### src/rtl/input_debouncer_pkg.sv
// Shared types and defaults for the input debouncer and its users.
package debounce_pkg;

    typedef enum logic [1:0] {
        IDLE_LOW  = 2'd0,
        WAIT_HIGH = 2'd1,
        IDLE_HIGH = 2'd2,
        WAIT_LOW  = 2'd3
    } debounce_state_e;

    localparam int DEF_SYNC_STAGES   = 2;
    localparam int DEF_STABLE_CYCLES = 16;

endpackage

### src/rtl/input_debouncer_if.sv
// Debouncer signal bundle; glitch_cnt and GLITCH_W exist only with DEBOUNCE_GLITCH_CNT_EN.
interface input_debouncer_if
`ifdef DEBOUNCE_GLITCH_CNT_EN
    #(parameter int GLITCH_W = 8)
`endif
    ;
    logic din_async;
    logic dout;
    logic busy;

`ifdef DEBOUNCE_GLITCH_CNT_EN
    logic [GLITCH_W-1:0] glitch_cnt;

    modport master (output din_async, input dout, input busy, input glitch_cnt);
    modport slave  (input din_async, output dout, output busy, output glitch_cnt);
`else
    modport master (output din_async, input dout, input busy);
    modport slave  (input din_async, output dout, output busy);
`endif

endinterface

### src/rtl/input_debouncer_sync_chain.sv
// N-flop synchronizer with synchronous active-low clear; reusable for any async input.
module sync_chain #(
    parameter int N = 2
) (
    input  logic clk,
    input  logic resetn,
    input  logic d,
    output logic q
);
    logic [N-1:0] s;

    always_ff @(posedge clk) begin
        if (!resetn) s <= '0;
        else         s <= {s[N-2:0], d};
    end

    assign q = s[N-1];

endmodule

### src/rtl/input_debouncer.sv
// Synchronizes din_async and accepts a new level only after STABLE_CYCLES equal samples.
// Optional saturating reject counter enabled by DEBOUNCE_GLITCH_CNT_EN.
module input_debouncer
    import debounce_pkg::*;
#(
    parameter int SYNC_STAGES   = DEF_SYNC_STAGES,
    parameter int STABLE_CYCLES = DEF_STABLE_CYCLES
`ifdef DEBOUNCE_GLITCH_CNT_EN
    ,
    parameter int GLITCH_W      = 8
`endif
) (
    input  logic              clk,
    input  logic              resetn,
    input_debouncer_if.slave  dbif
);
    localparam int                CNT_W    = $clog2(STABLE_CYCLES);
    localparam logic [CNT_W-1:0]  CNT_LAST = CNT_W'(STABLE_CYCLES - 1);

    debounce_state_e  state;
    logic [CNT_W-1:0] cnt;
    logic             dout_q;
    logic             s_out;

    sync_chain #(.N(SYNC_STAGES)) u_sync (
        .clk    (clk),
        .resetn (resetn),
        .d      (dbif.din_async),
        .q      (s_out)
    );

    // A revert seen on the terminal count still wins: the revert branch is tested first.
    always_ff @(posedge clk) begin
        if (!resetn) begin
            state  <= IDLE_LOW;
            cnt    <= '0;
            dout_q <= 1'b0;
        end else begin
            case (state)
                IDLE_LOW: if (s_out) begin
                    state <= WAIT_HIGH;
                    cnt   <= CNT_W'(1);
                end
                WAIT_HIGH: begin
                    if (!s_out) begin
                        state <= IDLE_LOW;
                        cnt   <= '0;
                    end else if (cnt == CNT_LAST) begin
                        state  <= IDLE_HIGH;
                        dout_q <= 1'b1;
                        cnt    <= '0;
                    end else begin
                        cnt <= cnt + 1'b1;
                    end
                end
                IDLE_HIGH: if (!s_out) begin
                    state <= WAIT_LOW;
                    cnt   <= CNT_W'(1);
                end
                WAIT_LOW: begin
                    if (s_out) begin
                        state <= IDLE_HIGH;
                        cnt   <= '0;
                    end else if (cnt == CNT_LAST) begin
                        state  <= IDLE_LOW;
                        dout_q <= 1'b0;
                        cnt    <= '0;
                    end else begin
                        cnt <= cnt + 1'b1;
                    end
                end
                default: begin
                    state <= IDLE_LOW;
                    cnt   <= '0;
                end
            endcase
        end
    end

    assign dbif.dout = dout_q;
    assign dbif.busy = (state == WAIT_HIGH) || (state == WAIT_LOW);

`ifdef DEBOUNCE_GLITCH_CNT_EN
    logic                glitch_evt;
    logic [GLITCH_W-1:0] glitch_q;

    assign glitch_evt = ((state == WAIT_HIGH) && !s_out) || ((state == WAIT_LOW) && s_out);

    always_ff @(posedge clk) begin
        if (!resetn)                          glitch_q <= '0;
        else if (glitch_evt && glitch_q != '1) glitch_q <= glitch_q + 1'b1;
    end

    assign dbif.glitch_cnt = glitch_q;
`endif

endmodule

### src/flat_wrapper.sv
// flat-port wrapper written by rule: the top's interface ports become plain ports
module input_debouncer_flat import debounce_pkg::*;
#(
    parameter int SYNC_STAGES   = DEF_SYNC_STAGES,
    parameter int STABLE_CYCLES = DEF_STABLE_CYCLES

)
  (clk, resetn, dbif_din_async, dbif_dout, dbif_busy);
  input_debouncer_if dbif_i ();
  input  logic clk;
  input  logic resetn;
  input wire logic [$bits(dbif_i.din_async)-1:0] dbif_din_async;
  output wire logic [$bits(dbif_i.dout)-1:0] dbif_dout;
  output wire logic [$bits(dbif_i.busy)-1:0] dbif_busy;
  assign dbif_i.din_async = dbif_din_async;
  assign dbif_dout = dbif_i.dout;
  assign dbif_busy = dbif_i.busy;
  input_debouncer #(.SYNC_STAGES(SYNC_STAGES), .STABLE_CYCLES(STABLE_CYCLES)) u_core (.clk(clk), .resetn(resetn), .dbif(dbif_i));
endmodule
### config.mk
export PLATFORM = ihp-sg13g2
export DESIGN_NAME = input_debouncer_flat
export DESIGN_NICKNAME = d
export VERILOG_FILES = /design/src/rtl/input_debouncer_pkg.sv /design/src/rtl/input_debouncer_if.sv /design/src/rtl/input_debouncer_sync_chain.sv /design/src/rtl/input_debouncer.sv /design/src/flat_wrapper.sv
export SDC_FILE = /design/constraint.sdc
export NUM_CORES = 1
export LEC_CHECK = 0
export ABC_AREA = 1
export BUFFER_PORTS_ARGS = -buffer_cell sg13g2_buf_2
export CAP_MARGIN = 0
export CELL_PAD_IN_SITES_DETAIL_PLACEMENT = 0
export CELL_PAD_IN_SITES_GLOBAL_PLACEMENT = 1
export CORE_AREA = 20 20 83 86
export CTS_CLUSTER_DIAMETER = 30
export DETAILED_ROUTE_END_ITERATION = 8
export DIE_AREA = 0 0 103 106
export GPL_ROUTABILITY_DRIVEN = 0
export HOLD_SLACK_MARGIN = 0.1
export PLACE_DENSITY = 0.43
export REMOVE_ABC_BUFFERS = 1
export SLEW_MARGIN = 20
export SYNTH_ARGS = -nofsm -noshare
export SYNTH_HDL_FRONTEND = slang
export SYNTH_SLANG_ARGS = --single-unit
### constraint.sdc
create_clock -name clk -period 1.5 [get_ports clk]
set_clock_uncertainty 0.05 [all_clocks]
set_input_delay 0.225 -clock clk [delete_from_list [all_inputs] [get_ports clk]]
set_output_delay 0.225 -clock clk [all_outputs]
set_load 0.01 [all_outputs]
==> results of run 1 <==
[cell usage after synthesis]
cell type / n
a21oi_1: 4
dfrbpq_1: 9
inv_1: 8
nand2_1: 13
nand3_1: 1
nor2_1: 6
nor2_2: 1
nor2b_1: 2
nor2b_2: 1
nor3_1: 1
nor3_2: 2
o21ai_1: 2
tiehi: 1
xnor2_1: 1
[metrics by stage]
| stage | setup WS, ns | utilization [%] | area [um^2] | instances |
|---|---|---|---|---|
| after floorplan | 0.727 | - | 849 | 60 |
| after global placement | 0.577 | 23.5 | 885 | 64 |
| after detailed placement | 0.599 | 23.5 | 885 | 64 |
| after CTS | 0.581 | 24.3 | 918 | 68 |
| after global routing | 0.509 | 24.3 | 918 | 68 |
| final | 0.597 | 24.3 | 918 | 68 |
[area by class of cell]
cell class	count	share of cell area [%]
Clock buffer	3	2.96
Clock inverter	1	0.593
Inverter	8	4.74
Multi-Input combinational cell	34	32.6
Sequential cell	9	48.0
Tie cell	9	7.11
Timing Repair Buffer	4	3.95
[cell families (layout without fill, tap and decap cells)]
kind of cell	Yosys count	in the layout	share of synthesized area [%]
simple gates	27	27	29.1
flops	9	9	55.7
buf+inv	8	16	5.50
compound gates	6	6	6.88
other cells	1	9	0.917
xor+xnor	1	1	1.83
[flip-flops by register name (all words and copies together), names as in the netlist]
| name | cells |
|---|---|
| u_core.state | 2 |
| u_core.dbif.dout | 1 |
| u_core.cnt | 4 |
| u_core.u_sync.s | 2 |
[power by group through the flow]
stage	Clock [mW]	Combinational [mW]	Sequential [mW]
after floorplan	0	0.00910	0.335
after global placement	0	0.0149	0.335
after detailed placement	0	0.0148	0.335
after CTS	0.105	0.0149	0.329
after global routing	0.113	0.0173	0.328
final	0.0994	0.0147	0.329
[worst max-delay path by stage]
stage,startpoint,endpoint,cells past startpoint
2_1_floorplan,u_core.state[1],u_core.cnt[3],5
3_3_place_gp,u_core.state[1],u_core.cnt[3],5
3_5_place_dp,u_core.state[1],u_core.cnt[3],5
4_1_cts,u_core.state[1],u_core.cnt[3],5
5_1_grt,u_core.state[1],u_core.cnt[1],5
6_report,u_core.state[1],u_core.cnt[3],5
[layer usage]
metal | wire (um) | share of wire [%]
Metal2 | 541 | 46
Metal3 | 618 | 52
Metal4 | 19 | 1.6
Metal5 | 0 | 0
[worst min-delay path: cells and delay by family]
family	cells	cell delay (ns)
simple gates	1	0.03
buf+inv	2	0.08
==> metrics.cfg, run 1 <==
[detailed_routing]
vias = 327
drt_iter0_markers = 5
antenna_left = 0
wirelength_um = 1180
dr.pass1.iters = 4
avgRoutedWirePerCell_um = 17.3
vias_per_cell = 4.81
route.detailed.drc = 0

[logic_synthesis]
ys_ff_latch = 9
synth.cell_area_um2 = 791
synthCells = 52
synth_top_area_cell = dfrbpq_1
yosys_warnings = 1
synth_area_per_cell_um2 = 15.2
ys_types = 14
synthTopCellsByArea = dfrbpq_1 (56%), nand2_1 (12%), inv_1 (5.5%)
yosys.area.top_type_share_pct = 55.7
ys_seq_area_share_pct = 55.7

[clock_tree]
hold_buffers = 0
cts-resized-gates = 0
clk_pin_slew_ns = 0.06
clockRootBuffer = buf_2
clock_sinks = 9
cts_tree = built
cts_made_buffers = 3
clockBufferDepth = 2
htree_levels = 1
clock_latency_ns = 0.16
post-cts-setup-buffer-count = 0

[min_path]
hold_path.class = in2reg
holdPathStages = 3
hold_end = u_core.u_sync.s[0]
min_from = dbif_din_async

[global_route]
track_usage_pct = 1.77
antenna_found_initial = 0
grt_pass1_vias = 346
grt_first_pass_wirelength_um = 1970
grt-busiest-layer = Metal2
grt_util_metal4_pct = 0
globalRoute.totalOverflow = 0
grt_use_metal3_pct = 3.32
grt_max_degree = 8
use_metal2_pct = 3.82

[power_and_ir_drop]
vdd_ir_drop_max_v = 0.00315
power_leakage_nw = 177
clkPwrFrac_pct = 22.4
seqPwrFrac_pct = 74.3
p_switching_mw = 0.0688
power_frac_comb_pct = 3.3
intPower_mw = 0.374
power_density_nw_per_um2 = 483
p_total_mw = 0.443
switching_share_pct = 15.5

[critical_path]
r2r_cells = 5
cpMaxStageDelayCell = dfrbpq_1
crit_fanout = 4
critPathMaxStageDelay_ns = 0.22
startpoint_type = flop
reg2reg_to = u_core.cnt[3]
crit_arrival_ns = 0.89
crit_buf_inv = 1
reg2reg_slack_ns = 0.60
crit_type = reg2reg
timing.critical_path.required_ns = 1.49
r2r-start = u_core.state[1]
crit_chain = xnor2_1 > inv_1 > nor2_2 > nor2_1 > nor3_2
endpoint_kind = flop
crit_family = simple AND/OR/NAND/NOR gates

[timing]
hold_viol = 0
slew_viol_final = 0
timing.hold.ws_ns = 0.152
setup_tns_ns = 0
fin_crit_sh_pct = 60.2
rsz0062_at_grt = no
drv_fanout = 0
worst_pin_slew_ns = 0.200
fmax_ghz = 1.11
slew_headroom_pct = 92.0
post-route-min-period_ns = 0.903
report.final.setup_viol = 0

[floorplan]
initial_core_util_pct = 21.0
dieArea_um2 = 10900
rows = 16
tap_cells = 0
core_um2 = 3770
pin_count = 5
die_x_um = 103
die_h_um = 106

[placement]
place_hpwl_um = 904
port_buffers = 4

[final_layout]
drive_above_1_share_pct = 16.2
fillerInstances = 280
mostFrequentLayoutCells = nand2_1 (13), inv_1 (9), dfrbpq_1 (9), tiehi (9), buf_2 (7)
syn_to_final_growth_pct = 16.1
multi_input_area_um2 = 299
seq_area_um2 = 441
final_common_cell = nand2_1
n_antenna_cell = 0
nNetsFinal = 72

[job]
maxCapViolCount = 0

[outcome]
status = finished, final reports clean

Power figures use the tool's default switching activity.
==> run 2, diff against run 1 <==
--- a/config.mk
+++ b/config.mk
@@ -16,7 +16,7 @@
 export DIE_AREA = 0 0 103 106
 export GPL_ROUTABILITY_DRIVEN = 0
 export HOLD_SLACK_MARGIN = 0.1
-export PLACE_DENSITY = 0.43
+export PLACE_DENSITY = 0.45
 export REMOVE_ABC_BUFFERS = 1
 export SLEW_MARGIN = 20
 export SYNTH_ARGS = -nofsm -noshare
==> constraint.sdc (replaced) <==
create_clock -name clk -period 0.8 [get_ports clk]
set_clock_uncertainty 0.05 [all_clocks]
set_input_delay 0.12 -clock clk [delete_from_list [all_inputs] [get_ports clk]]
set_output_delay 0.12 -clock clk [all_outputs]
set_load 0.01 [all_outputs]
==> metrics.cfg, run 2 (same netlist as run 1, synthesis figures left out) <==
[outcome]
status = finished with violations
violations = setup timing

[final_layout]
top_regs = u_core.cnt (4), u_core.state (2), u_core.u_sync.s (2)
mostFrequentLayoutCells = nand2_1 (10), buf_1 (10), inv_1 (9), tiehi (9), buf_2 (7)
largest_reg_flops = 4
nNetsFinal = 84
drive_above_1_share_pct = 26.3
regMostFlops = u_core.cnt
finalNonFillerCells = 80
n_antenna_cell = 0
syn_to_final_growth_pct = 33.3

[detailed_routing]
wirelength_um = 1280
dr.pass1.iters = 2
antenna_left = 0
avgRoutedWirePerCell_um = 16.0
drt_iter0_markers = 14
route.detailed.drc = 0
vias_per_cell = 4.53
vias = 362

[power_and_ir_drop]
seqPwrFrac_pct = 73.5
power_leakage_nw = 171
vdd_ir_drop_max_v = 0.00251
clkPwrFrac_pct = 21.8
intPower_mw = 0.712
power_density_nw_per_um2 = 799
switching_share_pct = 15.4
power_frac_comb_pct = 4.8
p_switching_mw = 0.129

[global_route]
antenna_found_initial = 0
globalRoute.totalOverflow = 0
grt_max_degree = 8
grt_first_pass_wirelength_um = 2100
grt_pass1_vias = 367
track_usage_pct = 1.88

[timing]
hold_viol = 0
fin_crit_sh_pct = 103
fmax_ghz = 1.21
finalWorstSetupSlack_ns = -0.0250
worst_pin_slew_ns = 0.154
slew_viol_final = 0
post-route-min-period_ns = 0.825
report.final.setup_viol = 4
slew_headroom_pct = 93.9
rsz0062_at_grt = yes
drv_fanout = 0

[clock_tree]
htree_levels = 1
clock_latency_ns = 0.16
clockRootBuffer = buf_2
clockBufferDepth = 2
cts_made_buffers = 3
clk_pin_slew_ns = 0.06
cts_tree = built
clock_sinks = 9

[placement]
port_buffers = 4
place_hpwl_um = 930
post-place-ws_ns = -0.0126
dp.cells = 72

[floorplan]
dieArea_um2 = 10900
rows = 16
initial_core_util_pct = 21.0
die_h_um = 106
tap_cells = 0
pin_count = 5
die_x_um = 103
core_um2 = 3770

[job]
maxCapViolCount = 0

[critical_path]
cpMaxStageDelayCell = dfrbpq_2
startpoint_type = flop
timing.critical_path.required_ns = 0.79
crit_type = reg2reg
crit_arrival_ns = 0.82
critPathMaxStageDelay_ns = 0.20
endpoint_kind = flop
crit_fanout = 4
crit_chain = xnor2_1 > nor2b_2 > buf_1 > nand2_1 > a21oi_1

[min_path]
hold_path.class = in2reg

==> run 2: critical path: cells and delay by family (launching register included) <==
family | cells | cell delay [ns]
compound gates | 1 | 0.08
flops | 1 | 0.20
xor+xnor | 1 | 0.14
buf+inv | 1 | 0.10
simple gates | 2 | 0.15
==> run 2: worst paths after layout <==
path / depth (start not counted) / slack [ns] / end / startpoint
hold reg to reg: 2 / 0.21 / u_core.u_sync.s[1] / u_core.u_sync.s[0]
hold / removal: 3 / 0.11 / u_core.u_sync.s[0] / resetn
setup / recovery: 5 / -0.02 / u_core.cnt[1] / u_core.state[1]
setup reg to reg: 5 / -0.02 / u_core.cnt[1] / u_core.state[1]
==> run 2: area by class of cell <==
cell class              count  area (um^2)
tie cells                   9         65.3
repair buffers             16          149
inverters                   8         43.5
multi-input cells          34          314
fillers                   271         2720
clock inverters             1         5.44
clock buffers               3         27.2
flip-flops and latches      9          450
==> run 2: layer usage <==
metal	track usage (%)	wire, um	vias to the layer above
Metal4	0	18	0
Metal3	3.23	601	4
Metal1	-	-	214
Metal2	4.46	657	144
Metal5	0	0	-
==> run 2: what timing repair did <==
| item | CTS | global route |
|---|---|---|
| hold endpoints to repair | 1 | 0 |
| setup buffers | 1 | 3 |
| pin swaps | 3 | 4 |
| hold buffers | 1 | 0 |
| setup endpoints to repair | 5 | 8 |
| cloned | 0 | 0 |
| gates resized for setup | 2 | 9 |
==> run 2: power by group through the flow <==
| stage | Combinational (mW) | Sequential (mW) | Clock (mW) |
|---|---|---|---|
| after CTS | 0.0381 | 0.615 | 0.194 |
| after global routing | 0.0461 | 0.617 | 0.211 |
| after global placement | 0.0339 | 0.626 | 0 |
| after floorplan | 0.0171 | 0.627 | 0 |
| final | 0.0400 | 0.619 | 0.183 |
| after detailed placement | 0.0334 | 0.626 | 0 |
==> run 2: per-stage QoR <==
stage	util [%]	TNS [ns]	hold WS [ns]	area, um^2	total power [mW]
floorplan	-	0	0.149	849	0.644
global placement	25.0	-0.117	0.199	943	0.660
detailed placement	25.0	-0.0307	0.197	943	0.659
CTS	26.7	-0.128	0.107	1010	0.847
global route	27.9	-0.511	0.112	1050	0.874
finish	27.9	-0.0866	0.107	1050	0.842
==> run 3, diff against run 2 <==
--- a/config.mk
+++ b/config.mk
@@ -21,4 +21,5 @@
 export SLEW_MARGIN = 20
 export SYNTH_ARGS = -nofsm -noshare
 export SYNTH_HDL_FRONTEND = slang
+export SYNTH_HIERARCHICAL = 1
 export SYNTH_SLANG_ARGS = --single-unit
==> metrics.cfg, run 3 <==
[logic_synthesis]
synth.top_cells.by_count = dfrbpq_1 (9), a21oi_1 (6), nand2_1 (6), nor2_1 (6)
synthTopCellsByArea = dfrbpq_1 (54%), a21oi_1 (6.7%), nand2_1 (5.4%)
ys_seq_area_share_pct = 54.5
synth.cell_area_um2 = 809
ys_ff_latch = 9
ys.flop_type = dfrbpq_1
yosys.area.top_type_share_pct = 54.5
ys_types = 17
synth_top_area_cell = dfrbpq_1
synth_area_per_cell_um2 = 15.9
yosys_warnings = 5
post-synth-top-count-cell = dfrbpq_1
synthCells = 51

[power_and_ir_drop]
power_frac_comb_pct = 5.7
power_density_nw_per_um2 = 756
seqPwrFrac_pct = 73.3
switching_share_pct = 14.9
vdd_ir_drop_max_v = 0.00445
intPower_mw = 0.718
clkPwrFrac_pct = 21.0
p_switching_mw = 0.126
power_leakage_nw = 166

[detailed_routing]
wirelength_um = 1280
avgRoutedWirePerCell_um = 15.4
route.detailed.drc = 0
dr.pass1.iters = 3
vias_per_cell = 4.36
antenna_left = 0
drt_iter0_markers = 10
vias = 362

[timing]
hold_viol = 0
finalWorstSetupSlack_ns = -0.00416
report.final.setup_viol = 1
worst_pin_slew_ns = 0.113
slew_viol_final = 0
post-route-min-period_ns = 0.804
drv_fanout = 0
fmax_ghz = 1.24
rsz0062_at_grt = yes
slew_headroom_pct = 95.5
fin_crit_sh_pct = 101
timing.hold.ws_ns = 0.130

[clock_tree]
clock_latency_ns = 0.16
clock_sinks = 9
cts_made_buffers = 3
clockBufferDepth = 2
clockRootBuffer = buf_2
htree_levels = 1
cts_tree = built
clk_pin_slew_ns = 0.06

[job]
maxCapViolCount = 0

[final_layout]
n_antenna_cell = 0
final_common_cell = buf_1
nNetsFinal = 87
syn_to_final_growth_pct = 38.1
mostFrequentLayoutCells = buf_1 (11), buf_2 (9), tiehi (9)
largest_reg_flops = 4
fin_area_um2 = 1120
drive_above_1_share_pct = 31.3
finalNonFillerCells = 83
regMostFlops = u_core/cnt
top_regs = u_core/cnt (4), u_core/state (2), u_core/u_sync/s (2)

[floorplan]
initial_core_util_pct = 21.4
die_x_um = 103
pin_count = 5
tap_cells = 0
die_h_um = 106
core_um2 = 3770
rows = 16
dieArea_um2 = 10900

[min_path]
hold_path.class = in2reg

[placement]
post_dp_cell_area_um2 = 971
dp.cells = 72
place_hpwl_um = 973
port_buffers = 4

[global_route]
track_usage_pct = 1.88
grt_first_pass_wirelength_um = 2110
grt_max_degree = 7
grt_pass1_vias = 392
globalRoute.totalOverflow = 0
antenna_found_initial = 0

[critical_path]
crit_type = reg2reg
crit_fanout = 4
endpoint_kind = flop
timing.critical_path.required_ns = 0.79
startpoint_type = flop
crit_arrival_ns = 0.79

[outcome]
status = finished with violations
violations = setup timing

run 3: cell count changes after synthesis, sizes merged:
cell    change
a21oi       +2
inv         -3
nand2       -3
nand2b      +1
nor2b       +1
nor3        -2
o21ai       +1
tiehi       +1
xor2        +1
run 3: final timing paths:
| kind | start | endpoint | slack, ns | depth (start not counted) |
|---|---|---|---|---|
| min | resetn | u_core/cnt[3] | 0.13 | 3 |
| max reg2reg | u_core/cnt[0] | u_core/state[1] | -0.004 | 7 |
| max | u_core/cnt[0] | u_core/state[1] | -0.004 | 7 |
| min reg2reg | u_core/u_sync/s[0] | u_core/u_sync/s[1] | 0.22 | 2 |
run 3: cell families after synthesis:
group | count (synthesis) | share of synthesized area [%]
other | 2 | 1.79
AO/OA/AOI/OAI | 9 | 10.1
AND/OR/NAND/NOR | 24 | 26.5
XOR/XNOR | 2 | 3.59
buffers and inverters | 5 | 3.59
flip-flops | 9 | 54.5
run 3: repair_timing:
action,in CTS,in global routing
endpoints found under the setup margin,6,6
pin swaps,1,4
resized for setup,3,6
endpoints found under the hold margin,2,0
setup buffers,1,3
hold buffers,3,0
run 3: power by group through the flow:
| stage | clock (mW) | combinational (mW) | sequential (mW) |
|---|---|---|---|
| finish | 0.177 | 0.0481 | 0.619 |
| global route | 0.205 | 0.0544 | 0.618 |
| CTS | 0.187 | 0.0454 | 0.617 |
| detailed placement | 0 | 0.0362 | 0.627 |
| global placement | 0 | 0.0370 | 0.627 |
| floorplan | 0 | 0.0169 | 0.627 |
run 3: stage by stage:
stage          setup WS (ns)  utilization (%)  setup TNS (ns)  total power, mW
2_1_floorplan         0.0530                -               0            0.644
3_3_place_gp         -0.0556             25.7          -0.212            0.664
3_5_place_dp         -0.0247             25.7         -0.0873            0.663
4_1_cts              0.00115             28.5               0            0.850
5_1_grt              -0.0767             29.6          -0.271            0.877
6_report            -0.00416             29.6        -0.00416            0.845
run 3: final cells by class:
| type | instances | area [um^2] |
|---|---|---|
| inverter | 5 | 29.0 |
| multi-input combinational | 35 | 345 |
| tie | 9 | 65.3 |
| clock inverter | 1 | 5.44 |
| fill | 274 | 2660 |
| sequential | 9 | 448 |
| clock buffer | 3 | 27.2 |
| timing repair buffer | 21 | 198 |
run 3: worst max-delay path, stage by stage (launching register included):
cell and delay, ns:
dfrbpq_2 0.20, nand2_2 0.07, nor2b_2 0.06, nand3_1 0.09, buf_4 0.10, nand2b_2 0.03, nand2_2 0.04, nor2_1 0.05
run 3: routing by layer:
metal   GRT usage (%)  wire, um  vias to the layer above
Metal1              -         -                      221
Metal2           4.51       713                      139
Metal3           3.19       560                        2
Metal4              0         3                        0
Metal5              0         0                        -
